==> config.mk <==
export PLATFORM = ihp-sg13g2
export DESIGN_NAME = risc_ctrl_fsm
export DESIGN_NICKNAME = d
export VERILOG_FILES = /design/src/rtl/risc_ctrl_fsm.sv
export SDC_FILE = /design/constraint.sdc
export NUM_CORES = 1
export LEC_CHECK = 0
export ABC_AREA = 1
export BUFFER_PORTS_ARGS = -buffer_cell sg13g2_buf_2
export CAP_MARGIN = 20
export CORE_MARGIN = 30
export CORE_UTILIZATION = 30
export CTS_CLUSTER_DIAMETER = 30
export DETAILED_ROUTE_END_ITERATION = 10
export PLACE_DENSITY = 0.58
export SYNTH_ARGS = -nofsm -noshare
export SYNTH_HDL_FRONTEND = slang
export SYNTH_SLANG_ARGS = --single-unit
export TNS_END_PERCENT = 1
==> constraint.sdc <==
create_clock -name clk -period 2.46 [get_ports clk]
set_clock_uncertainty 0.1 [all_clocks]
set_input_delay 0.492 -clock clk [delete_from_list [all_inputs] [get_ports clk]]
set_output_delay 0.492 -clock clk [all_outputs]
set_load 0.01 [all_outputs]
==> src/rtl/risc_ctrl_fsm.sv <==
// risc_ctrl_fsm: multicycle control FSM for the Simple RISC Machine datapath.
// Sequences instruction fetch (with MEM_WAIT memory wait states), decode, ALU,
// MOV, LDR/STR, the branch set B/BEQ/BNE/BLT/BLE/BL/BX/BLX, and HALT.
// Ports:
//   clk, reset               clock, synchronous active-high reset
//   opcode/op/cond           IR[15:13], IR[12:11], IR[10:8] (held in IR after IF2)
//   Z, N, V                  status flags for conditional branches
//   run                      resume request, only looked at in HALT
//   loada..loads, load_*     datapath / IR / PC / address register loads
//   asel, bsel, addr_sel     datapath muxes (addr_sel=1 selects PC)
//   reset_pc, pc_sel         PC control (00 PC+1, 01 PC+sximm8, 10 C)
//   mem_cmd                  00 none, 11 read, 01 write
//   vsel, nsel, write        register-file write source, register select, write enable
//   w, err, state_dbg        waiting indicator, sticky illegal flag, state code
module risc_ctrl_fsm #(
  parameter int MEM_WAIT    = 1,
  parameter int HALT_RESUME = 0,
  parameter int LINK_REG    = 7
) (
  input  logic       clk,
  input  logic       reset,
  input  logic [2:0] opcode,
  input  logic [1:0] op,
  input  logic [2:0] cond,
  input  logic       Z,
  input  logic       N,
  input  logic       V,
  input  logic       run,
  output logic       loada,
  output logic       loadb,
  output logic       loadc,
  output logic       loads,
  output logic       load_ir,
  output logic       load_pc,
  output logic       load_addr,
  output logic       asel,
  output logic       bsel,
  output logic       addr_sel,
  output logic       reset_pc,
  output logic [1:0] pc_sel,
  output logic [1:0] mem_cmd,
  output logic [1:0] vsel,
  output logic [2:0] nsel,
  output logic       write,
  output logic       w,
  output logic       err,
  output logic [5:0] state_dbg
);

  typedef enum logic [5:0] {
    S_RESET = 6'd0,  S_IF1 = 6'd1,     S_WAIT_F = 6'd2,  S_IF2 = 6'd3,
    S_UPDATE_PC = 6'd4, S_DECODE = 6'd5, S_MOV_IMM = 6'd6, S_GET_A = 6'd7,
    S_GET_B = 6'd8,  S_EXEC = 6'd9,    S_WB = 6'd10,     S_CMP = 6'd11,
    S_ADDR = 6'd12,  S_ADDR_C = 6'd13, S_ADDR_LD = 6'd14, S_RD = 6'd15,
    S_WAIT_D = 6'd16, S_LD_WB = 6'd17, S_ST_B = 6'd18,   S_ST_C = 6'd19,
    S_ST_W = 6'd20,  S_BR_PC = 6'd21,  S_LINK = 6'd22,   S_BX_B = 6'd23,
    S_BX_C = 6'd24,  S_BX_PC = 6'd25,  S_HALT = 6'd26
  } state_t;

  localparam logic [3:0] WAIT_INIT = (MEM_WAIT == 0) ? 4'd0 : 4'(MEM_WAIT - 1);
  localparam logic [1:0] MC_READ   = 2'b11;
  localparam logic [1:0] MC_WRITE  = 2'b01;

  state_t     state, next;
  logic [3:0] wcnt;
  logic       cnt_load, cnt_dec, err_set, taken;

  always_ff @(posedge clk) begin
    if (reset) begin
      state <= S_RESET;
      err   <= 1'b0;
      wcnt  <= 4'd0;
    end else begin
      state <= next;
      if (err_set) err <= 1'b1;
      if (cnt_load)     wcnt <= WAIT_INIT;
      else if (cnt_dec) wcnt <= wcnt - 4'd1;
    end
  end

  always_comb begin
    taken = 1'b0;
    case (cond)
      3'b000:  taken = 1'b1;
      3'b001:  taken = Z;
      3'b010:  taken = !Z;
      3'b011:  taken = N ^ V;
      3'b100:  taken = (N ^ V) | Z;
      default: taken = 1'b0;
    endcase
  end

  always_comb begin
    next      = S_RESET;
    cnt_load  = 1'b0;
    cnt_dec   = 1'b0;
    err_set   = 1'b0;
    loada     = 1'b0;  loadb = 1'b0;  loadc = 1'b0;  loads = 1'b0;
    load_ir   = 1'b0;  load_pc = 1'b0;  load_addr = 1'b0;
    asel      = 1'b0;  bsel = 1'b0;  addr_sel = 1'b0;  reset_pc = 1'b0;
    pc_sel    = 2'b00; mem_cmd = 2'b00; vsel = 2'b00; nsel = 3'b000;
    write     = 1'b0;  w = 1'b0;
    case (state)
      S_RESET: begin
        reset_pc = 1'b1; load_pc = 1'b1; w = 1'b1;
        next = S_IF1;
      end
      S_IF1: begin
        addr_sel = 1'b1; mem_cmd = MC_READ;
        if (MEM_WAIT == 0) next = S_IF2;
        else begin next = S_WAIT_F; cnt_load = 1'b1; end
      end
      S_WAIT_F: begin
        addr_sel = 1'b1; mem_cmd = MC_READ;
        if (wcnt == 4'd0) next = S_IF2;
        else begin next = S_WAIT_F; cnt_dec = 1'b1; end
      end
      S_IF2: begin
        addr_sel = 1'b1; mem_cmd = MC_READ; load_ir = 1'b1;
        next = S_UPDATE_PC;
      end
      S_UPDATE_PC: begin
        load_pc = 1'b1;
        next = S_DECODE;
      end
      S_DECODE: begin
        next = S_HALT;
        err_set = 1'b1;
        case (opcode)
          3'b110: begin err_set = 1'b0; next = (op == 2'b10) ? S_MOV_IMM : S_GET_B; end
          3'b101: begin err_set = 1'b0; next = (op == 2'b11) ? S_GET_B : S_GET_A; end
          3'b011, 3'b100: if (op == 2'b00) begin err_set = 1'b0; next = S_ADDR; end
          3'b001: if (op == 2'b00) begin err_set = 1'b0; next = taken ? S_BR_PC : S_IF1; end
          3'b010: if (op != 2'b01) begin
            err_set = 1'b0;
            next = (op == 2'b00) ? S_BX_B : S_LINK;
          end
          3'b111: err_set = 1'b0;
          default: ;
        endcase
      end
      S_MOV_IMM: begin nsel = 3'b100; vsel = 2'b10; write = 1'b1; next = S_IF1; end
      S_GET_A:   begin nsel = 3'b100; loada = 1'b1; next = S_GET_B; end
      S_GET_B: begin
        nsel = 3'b001; loadb = 1'b1;
        next = (opcode == 3'b101 && op == 2'b01) ? S_CMP : S_EXEC;
      end
      // Register MOV passes B through the ALU with A forced to zero.
      S_EXEC:    begin asel = (opcode == 3'b110); loadc = 1'b1; next = S_WB; end
      S_WB:      begin nsel = 3'b010; write = 1'b1; next = S_IF1; end
      S_CMP:     begin loads = 1'b1; next = S_IF1; end
      S_ADDR:    begin nsel = 3'b100; loada = 1'b1; next = S_ADDR_C; end
      S_ADDR_C:  begin bsel = 1'b1; loadc = 1'b1; next = S_ADDR_LD; end
      S_ADDR_LD: begin load_addr = 1'b1; next = (opcode == 3'b011) ? S_RD : S_ST_B; end
      S_RD: begin
        mem_cmd = MC_READ;
        if (MEM_WAIT == 0) next = S_LD_WB;
        else begin next = S_WAIT_D; cnt_load = 1'b1; end
      end
      S_WAIT_D: begin
        mem_cmd = MC_READ;
        if (wcnt == 4'd0) next = S_LD_WB;
        else begin next = S_WAIT_D; cnt_dec = 1'b1; end
      end
      // Read command stays asserted so mdata is still valid during the write.
      S_LD_WB: begin
        mem_cmd = MC_READ; nsel = 3'b010; vsel = 2'b11; write = 1'b1;
        next = S_IF1;
      end
      S_ST_B:  begin nsel = 3'b010; loadb = 1'b1; next = S_ST_C; end
      S_ST_C:  begin asel = 1'b1; loadc = 1'b1; next = S_ST_W; end
      S_ST_W:  begin mem_cmd = MC_WRITE; next = S_IF1; end
      S_BR_PC: begin load_pc = 1'b1; pc_sel = 2'b01; next = S_IF1; end
      // PC already points at the next instruction after UPDATE_PC.
      S_LINK: begin
        nsel = 3'(LINK_REG); vsel = 2'b01; write = 1'b1;
        next = (op == 2'b11) ? S_BR_PC : S_BX_B;
      end
      S_BX_B:  begin nsel = 3'b010; loadb = 1'b1; next = S_BX_C; end
      S_BX_C:  begin asel = 1'b1; loadc = 1'b1; next = S_BX_PC; end
      S_BX_PC: begin load_pc = 1'b1; pc_sel = 2'b10; next = S_IF1; end
      S_HALT: begin
        w = 1'b1;
        next = (HALT_RESUME != 0 && run) ? S_IF1 : S_HALT;
      end
      default: next = S_RESET;
    endcase
  end

  assign state_dbg = state;

endmodule
======== Yosys cells after proc, flatten, opt, wreduce, memory -nomap -nowiden ========
Index checks and enable logic that the tools add are counted.
operators by class
  add/sub/neg operators ................... 1
  equality and inequality tests ........... 41
  muxes and demuxes ....................... 39
  bitwise logic cells ..................... 2
  reductions and logical operators ........ 24
operator list
  kind                                                              number
  5-bit case mux with 20 select lines                               1
  6-bit by 5-bit == test with 1-bit output (second input constant)  11
  6-bit by 4-bit == test with 1-bit output (second input constant)  8
  5-bit case mux with 5 select lines                                1
  6-bit by 3-bit == test with 1-bit output (second input constant)  4
  1-bit two-way mux                                                 21
  5-bit two-way mux                                                 4
  4-bit OR reduction                                                4
  3-bit == test (second input constant)                             5
  3-bit OR reduction                                                5
  2-bit OR reduction                                                7
  3-bit by 2-bit == test with 1-bit output (second input constant)  4
  6-bit by 2-bit == test with 1-bit output (second input constant)  2
  4-bit two-way mux                                                 3
  3-bit case mux with 4 select lines                                1
  2-bit case mux with 2 select lines                                2
  8-bit OR reduction                                                1
  3-bit by 1-bit == test with 1-bit output (second input constant)  2
  6-bit by 1-bit == test with 1-bit output (second input constant)  1
  6-bit zero test                                                   1
  2-bit case mux with 3 select lines                                1
  6-bit OR reduction                                                1
  1-bit case mux with 5 select lines                                1
  2-bit == test (second input constant)                             2
  13 further kinds                                                  14
storage, ports and cells
  flip-flop bits (word level) ............. 11
  bits of input ports ..................... 14
  output and inout bits ................... 29

======== Depth between registers and ports, before layout ========
Gate-level depths: netlist of the first run.
  depth in word-level cells ............... 7
  depth in mapped cells ................... 11
  mapped depth without buffers ............ 11

======== Least setup slack after synthesis of the first run ========
Ideal clock, no wire load.
  path type ............................... reg-to-output
  start point ............................. register state[4] (netlist: state_dbg[4])
  end point ............................... output mem_cmd[0]
  arrival ................................. 0.889 ns
  data required time ...................... 1.868 ns
  path slack .............................. 0.979 ns
  cell stages (with the launch flop) ...... 10
  cells stage by stage .................... dfrbpq_1 inv_8 buf_16 nand3_1 inv_2 nand2_1 nand2_1 nor2_1 nand2_1 or2_1
on the way
  word-level cells in the longest chain between the ends .. 3
  elaborated cells between the ends (all ways) .. 9
  those cells by class .................... eq/ne: 7; mux: 1; reduce/logical: 1
ends and longest elaborated chain
  what                                                              RTL line  text
  from (decl)                                                       64        state_t state, next;
  from (signal assigned)                                            74        state <= next;
  6-bit by 5-bit == test with 1-bit output (tied with other cells)  103       case (state)
  6-bit OR reduction (no source line)                               --
  2-bit case mux with 2 select lines (*)                            103
  to (decl)                                                         41        output logic [1:0] mem_cmd,
Mark *: on every way between the ends. The rest lies on a longest branch, timed or not.

======== Worst setup path in the final report of the first run ========
Same ends and word-level chain as after synthesis.

==> results of run 1 <==
-- how the worst max path moves through the flow --
| stage | start | to | slack (ns) | cells past startpoint |
|---|---|---|---|---|
| after global routing | state_dbg[4] | mem_cmd[0] | 0.55 | 8 |
| after CTS | state_dbg[4] | mem_cmd[0] | 0.63 | 8 |
| after detailed placement | opcode[0] | asel | 0.76 | 5 |
| after global placement | opcode[0] | asel | 0.77 | 5 |
| after floorplan | state_dbg[4] | mem_cmd[0] | 0.98 | 9 |
| final | state_dbg[4] | mem_cmd[0] | 0.66 | 8 |
-- routing by layer --
layer / share of wire [%] / global-route usage, %
Metal3: 45 / 6.13
Metal2: 53 / 8.66
Metal5: 0 / 0
Metal4: 1.4 / 0
-- worst max-delay path, delay by kind of cell, from the launching register on --
kind,cells,cell delay [ns]
flip-flops,1,0.29
buffers and inverters,2,0.14
AND/OR/NAND/NOR,6,0.62
-- layout make-up --
class / count / area [µm²] / area share [%]
clock buffers: 3 / 43.5 / 1.56
repair buffers: 42 / 377 / 13.6
multi-input cells: 190 / 1580 / 56.8
tie cells: 11 / 79.8 / 2.87
inverters: 33 / 210 / 7.56
flip-flops and latches: 10 / 490 / 17.6
-- per-stage QoR --
| step | power, W | instance area, µm² |
|---|---|---|
| after floorplan | 0.000476 | 2410 |
| after detailed placement | 0.000619 | 2740 |
| after global routing | 0.000745 | 2780 |
| after global placement | 0.000619 | 2740 |
| after CTS | 0.000698 | 2780 |
| final | 0.000688 | 2780 |
-- logic make-up (layout without fill, tap and decap cells) --
family          after synthesis  count (layout)
buf+inv                      35              78
xor+xnor                      1               1
other cells                   2              11
flops                        10              10
compound gates               24              24
simple gates                165             165
-- report_power, final --
group | total [W] | internal [W] | switching (W)
combinational | 0.000343 | 0.000133 | 0.000210
sequential | 0.000267 | 0.000243 | 0.0000240
clock | 0.0000774 | 0.0000446 | 0.0000325
-- state kept, by name (all words and copies together), names as in the netlist --
register   flops
state_dbg      5
wcnt           4
err            1
-- cells in the final DEF, fill, tap and decap left out --
master | synthesis | layout
sg13g2_nor3_1 | 8 | 8
sg13g2_inv_2 | 1 | 1
sg13g2_buf_2 | 0 | 40
sg13g2_o21ai_1 | 7 | 7
sg13g2_inv_8 | 1 | 1
sg13g2_inv_4 | 3 | 3
sg13g2_nand2b_1 | 5 | 5
sg13g2_dfrbpq_1 | 10 | 10
sg13g2_nor2_1 | 38 | 38
sg13g2_nor2b_1 | 9 | 9
sg13g2_nand3_1 | 17 | 17
sg13g2_nand2_2 | 6 | 6
sg13g2_tiehi | 1 | 10
sg13g2_nor2_2 | 9 | 9
sg13g2_a21oi_1 | 16 | 16
sg13g2_nand2b_2 | 2 | 2
sg13g2_nand2_1 | 67 | 67
sg13g2_or2_1 | 1 | 1
sg13g2_a21o_1 | 1 | 1
sg13g2_tielo | 1 | 1
sg13g2_buf_4 | 0 | 3
sg13g2_and2_1 | 2 | 2
sg13g2_buf_1 | 1 | 2
sg13g2_xnor2_1 | 1 | 1
sg13g2_inv_1 | 28 | 28
sg13g2_nand4_1 | 1 | 1
==> run_results.csv, run 1 <==
group,metric,value,unit
sta,maxSlewHeadroom,90.1,%
sta,finalCritPeriodShare,73.2,%
yosys,main_combinational_cell_family_by_area_after_synthesis,"simple AND/OR/NAND/NOR gates",
yosys,ys_dominant_reg_cell,"sg13g2_dfrbpq_1",
clock_tree,cts_resized,0,
worst_hold_path,hold_class,"flop to flop",
worst_setup_path,timing.rr.end,"state_dbg[4]",
worst_setup_path,timing.critical_path.slowest_stage_cell,"sg13g2_dfrbpq_1",
status,status,"finished clean",
worst_hold_path,holdPathEnd,"wcnt[3]",
clock_tree,cts_tree,"done",
clock_tree,clock-root-buffer,"sg13g2_buf_4",
clock_tree,cts-root-to-sink-buffers,2,
place,place.gp.congestion,0.520,
route,wl,5.90,mm
worst_setup_path,r2r.worst_path.cells,10,
grt,grt_pass1_wl,9.04,mm
floorplan,n_tap_cell,0,
yosys,synth_top_cells_by_count,"sg13g2_nand2_1, sg13g2_nor2_1, sg13g2_inv_1, sg13g2_nand3_1, sg13g2_a21oi_1",
route,metal3_wirelength,2.67,mm
worst_setup_path,crit_path_max_incr_delay,0.29,ns
route,routed-via-count,1446,
worst_setup_path,worstSetupPathType,"flop to output port",
place,place.port_buffers,40,
finish,stdcell_count,289,
place,dp_worst_setup_slack,0.757,ns
yosys,ys_ff_latch,10,
grt,grt_pass1_vias,1529,
yosys,post_synth_xor_area_fraction,0.618,%
finish,drive_above_1_share,22.5,%
sta,setup-violations-final,0,
yosys,synth-warning-count,1,
worst_setup_path,crit_path_frequent_cell,"sg13g2_nand2_1",
sta,minimum_period_implied_by_the_final_worst_setup_slack,1.80,ns
floorplan,placement_rows,23,
route,drcViolationCount,0,
clock_tree,insertion_delay,0.16,ns
yosys,yosysTopAreaCellShare,20.8,%
yosys,synthTopCellsByArea,"sg13g2_dfrbpq_1, sg13g2_nand2_1, sg13g2_nor2_1",
yosys,synth_most_common_cell,"sg13g2_nand2_1",
finish,filler_cell_count,557,
yosys,synth_compound_gate_area_share,9.42,%
floorplan,fp.dieW,149,µm
yosys,yosysSeqAreaShare,20.8,%
sta,worst_slew_pin_slew,0.249,ns
floorplan,dieHeight,149,µm
floorplan,core_area,7640,µm²
floorplan,start_util,30.8,%
sta,hold_violations,0,
route,first_iter_violations,51,
sta,fin_hold_ws,0.191,ns
pwr,vdd.ir_drop.worst,1290,µV
clock_tree,htree_levels,1,
worst_setup_path,arrival,1.21,ns
yosys,post_synth_and_or_nand_nor_area_fraction,57.3,%
finish,area.growth.synth_to_final,18.5,%
clock_tree,numCtsBuffers,3,
sta,setup_tns,0,ns
finish,fin_nets,305,
worst_hold_path,number_of_cells_traversed_by_the_worst_hold_path,2,
worst_setup_path,startpoint_type_of_the_worst_setup_path,"flop",
sta,drv_fanout,0,
worst_setup_path,ff2ff_setup_slack,1.13,ns
worst_hold_path,worst_hold_start,"wcnt[3]",
yosys,yosys-mux-area-fraction,0,%
clock_tree,postCtsHoldBufs,0,
pwr,power-per-cell-area,247,nW/µm²
sta,achievable-frequency,555,MHz
grt,grt-ovfl-total,0,
worst_setup_path,timing.critical_path.to_type,"output port",
floorplan,die_area,22100,µm²
clock_tree,clock_slew_at_the_register_clock_pins_of_the_worst_setup_and_hold_paths,0.04,ns
route,drt-pass1-iter-count,4,
worst_setup_path,worstPathCellList,"inv_8 > nor3_1 > nand2_1 > nand2_1 > nor2_1 > nand2_1 > or2_1 > buf_2",
sta,maxSlewViolCount,0,
route,routed-wl-metal4,85,µm
grt,initial_antenna_violation_count,0,
clock_tree,clkSinkCount,10,
yosys,synth_largest_area_cell,"sg13g2_dfrbpq_1",
route,routedLengthmetal2,3.15,mm
route,routed_wire_length_per_instance,20.4,µm
worst_setup_path,cp_max_fo,7,
grt,grt_max_degree,9,
floorplan,boundaryPins,43,
yosys,synth_cell_type_count,25,
yosys,post_synth_inst_count,237,
worst_setup_path,cp_data_required_time,1.87,ns
grt,track_usage,3.63,%
place,dp_hpwl,5.26,mm
job,max-cap-violations,0,
worst_setup_path,crit-reg2reg-launch,"state_dbg[4]",
finish,antenna_cells_inserted,0,
yosys,syn_area_per_cell,9.91,µm²
pwr,static-leakage-power,306,nW
finish,finish.utilization,36.4,%
sta,rsz_0062_raised_after_global_routing,"false",
route,drt.antenna.violating_nets,0,
yosys,netlist_area,2350,µm²
place,dp.cells,286,
clock_tree,postCtsSetupBuffers,0,
route,route.detailed.vias_per_inst,5.00,
sta,final_critical_path_setup_slack,0.659,ns
Power figures use the tool's default switching activity.
==> run 2: changes to the inputs <==
Clock period 2.46 ns to 1.87 ns, I/O delays scaled along.
==> run 2 against run 1 <==
Compared with the run above:
- sequential share of layout area is the same
- worst hold slack gained 0.0042 ns
- largest power group unchanged
- critical endpoint unchanged
- highest routed layer unchanged
- design area did not move
- register-to-register slack got worse by 0.57 ns
- sequential power rose by 31%
==> run_results.csv, run 2 (same netlist as run 1, synthesis figures left out) <==
group,metric,value,unit
worst_setup_path,worstSetupPathType,"flop to output port",
clock_tree,cts-root-to-sink-buffers,2,
worst_hold_path,holdPathEnd,"wcnt[3]",
floorplan,n_tap_cell,0,
worst_setup_path,ff2ff_setup_slack,0.56,ns
route,wl,5.87,mm
route,first_iter_violations,59,
clock_tree,postCtsHoldBufs,0,
finish,drive_above_1_share,22.5,%
clock_tree,cts_tree,"done",
sta,rsz_0062_raised_after_global_routing,"false",
route,drt.antenna.violating_nets,0,
floorplan,boundaryPins,43,
finish,cell_area_after_layout,2780,µm²
sta,worst_slew_pin_slew,0.238,ns
finish,commonest_cells_after_routing_fill_and_taps_aside,"sg13g2_nand2_1, sg13g2_buf_2, sg13g2_nor2_1",
grt,track_usage,3.63,%
worst_setup_path,timing.critical_path.to_type,"output port",
finish,area.growth.synth_to_final,18.5,%
sta,maxSlewHeadroom,90.5,%
place,dpl-instance-area,2740,µm²
clock_tree,postCtsSetupBuffers,0,
finish,antenna_cells_inserted,0,
sta,final_critical_path_setup_slack,0.172,ns
job,max-cap-violations,0,
place,dp_hpwl,5.24,mm
place,place.port_buffers,40,
worst_setup_path,timing.rr.end,"state_dbg[0]",
sta,achievable-frequency,589,MHz
route,drcViolationCount,0,
sta,maxSlewViolCount,0,
route,route.detailed.vias_per_inst,5.09,
floorplan,placement_rows,23,
clock_tree,clock-root-buffer,"sg13g2_buf_4",
worst_setup_path,cp_data_required_time,1.40,ns
clock_tree,clkSinkCount,10,
finish,largest_register_ff_count,5,
finish,ff_latch_area,490,µm²
clock_tree,insertion_delay,0.17,ns
worst_setup_path,startpoint_type_of_the_worst_setup_path,"flop",
place,dp_worst_setup_slack,0.390,ns
place,place.gp.congestion,0.520,
worst_setup_path,arrival,1.22,ns
status,status,"finished clean",
floorplan,die_area,22100,µm²
worst_hold_path,number_of_cells_traversed_by_the_worst_hold_path,2,
grt,grt-ovfl-total,0,
pwr,power,0.000903,W
floorplan,fp.dieW,149,µm
route,drt-pass1-iter-count,4,
finish,fin_nets,305,
route,routed-via-count,1470,
pwr,power-per-cell-area,325,nW/µm²
worst_setup_path,crit-reg2reg-launch,"state_dbg[1]",
worst_hold_path,hold_class,"flop to flop",
clock_tree,clock_slew_at_the_register_clock_pins_of_the_worst_setup_and_hold_paths,0.04,ns
worst_setup_path,r2r.worst_path.cells,10,
sta,hold_violations,0,
route,routed_wire_length_per_instance,20.3,µm
clock_tree,numCtsBuffers,3,
grt,grt_pass1_vias,1512,
finish,multi_input_comb_area,1580,µm²
worst_setup_path,cp_max_fo,7,
sta,setup-violations-final,0,
finish,filler_cell_count,541,
worst_setup_path,setup.worst_path.start,"state_dbg[4]",
floorplan,start_util,30.8,%
finish,finish.utilization,36.4,%
clock_tree,htree_levels,1,
pwr,static-leakage-power,309,nW
sta,finalCritPeriodShare,90.8,%
floorplan,core_area,7640,µm²
sta,drv_fanout,0,
grt,grt_max_degree,9,
clock_tree,cts_resized,0,
sta,minimum_period_implied_by_the_final_worst_setup_slack,1.70,ns
grt,grt_pass1_wl,9.01,mm
grt,initial_antenna_violation_count,0,
finish,layout.cells.most_common,"sg13g2_nand2_1",
pwr,vdd.ir_drop.worst,1750,µV
worst_hold_path,worst_hold_start,"wcnt[3]",
floorplan,dieHeight,149,µm
sta,setup_tns,0,ns
==> run 2: cell counts in the layout (fill, tap and decap cells not counted) <==
No cell type changed its count.
==> run 2: where the power goes <==
part,internal (W),switching (W)
Sequential,0.000319,0.0000316
Combinational,0.000175,0.000275
Clock,0.0000587,0.0000429
Total,0.000553,0.000350
==> run 2: worst max-delay path by stage <==
stage | cells past startpoint | end
after detailed placement | 8 | mem_cmd[0]
after global placement | 8 | mem_cmd[0]
after global routing | 8 | mem_cmd[0]
final | 8 | mem_cmd[0]
after CTS | 8 | mem_cmd[0]
after floorplan | 9 | mem_cmd[0]
==> run 2: layout make-up <==
type / count / area share [%]
Multi-Input combinational cell: 190 / 56.8
Sequential cell: 10 / 17.6
Timing Repair Buffer: 42 / 13.6
Inverter: 33 / 7.56
Tie cell: 11 / 2.87
Clock buffer: 3 / 1.56
==> run 2: worst max-delay path, stage by stage (launching register included) <==
cell	delay, ns
sg13g2_dfrbpq_1	0.28
sg13g2_inv_8	0.05
sg13g2_nor3_1	0.19
sg13g2_nand2_1	0.16
sg13g2_nand2_1	0.11
sg13g2_nor2_1	0.06
sg13g2_nand2_1	0.05
sg13g2_or2_1	0.07
sg13g2_buf_2	0.08
==> run 2: per-stage QoR <==
| stage | hold slack, ns | instances |
|---|---|---|
| final | 0.196 | 289 |
| after detailed placement | 0.186 | 286 |
| after CTS | 0.198 | 289 |
| after floorplan | 0.169 | 246 |
| after global routing | 0.216 | 289 |
| after global placement | 0.183 | 286 |
==> run 2: routing by layer <==
| layer | vias up | wire [µm] | GRT usage [%] |
|---|---|---|---|
| Metal1 | 831 | - | - |
| Metal2 | 627 | 3070 | 8.70 |
| Metal3 | 12 | 2680 | 6.09 |
| Metal4 | 0 | 118 | 0 |
| Metal5 | - | 0 | 0 |
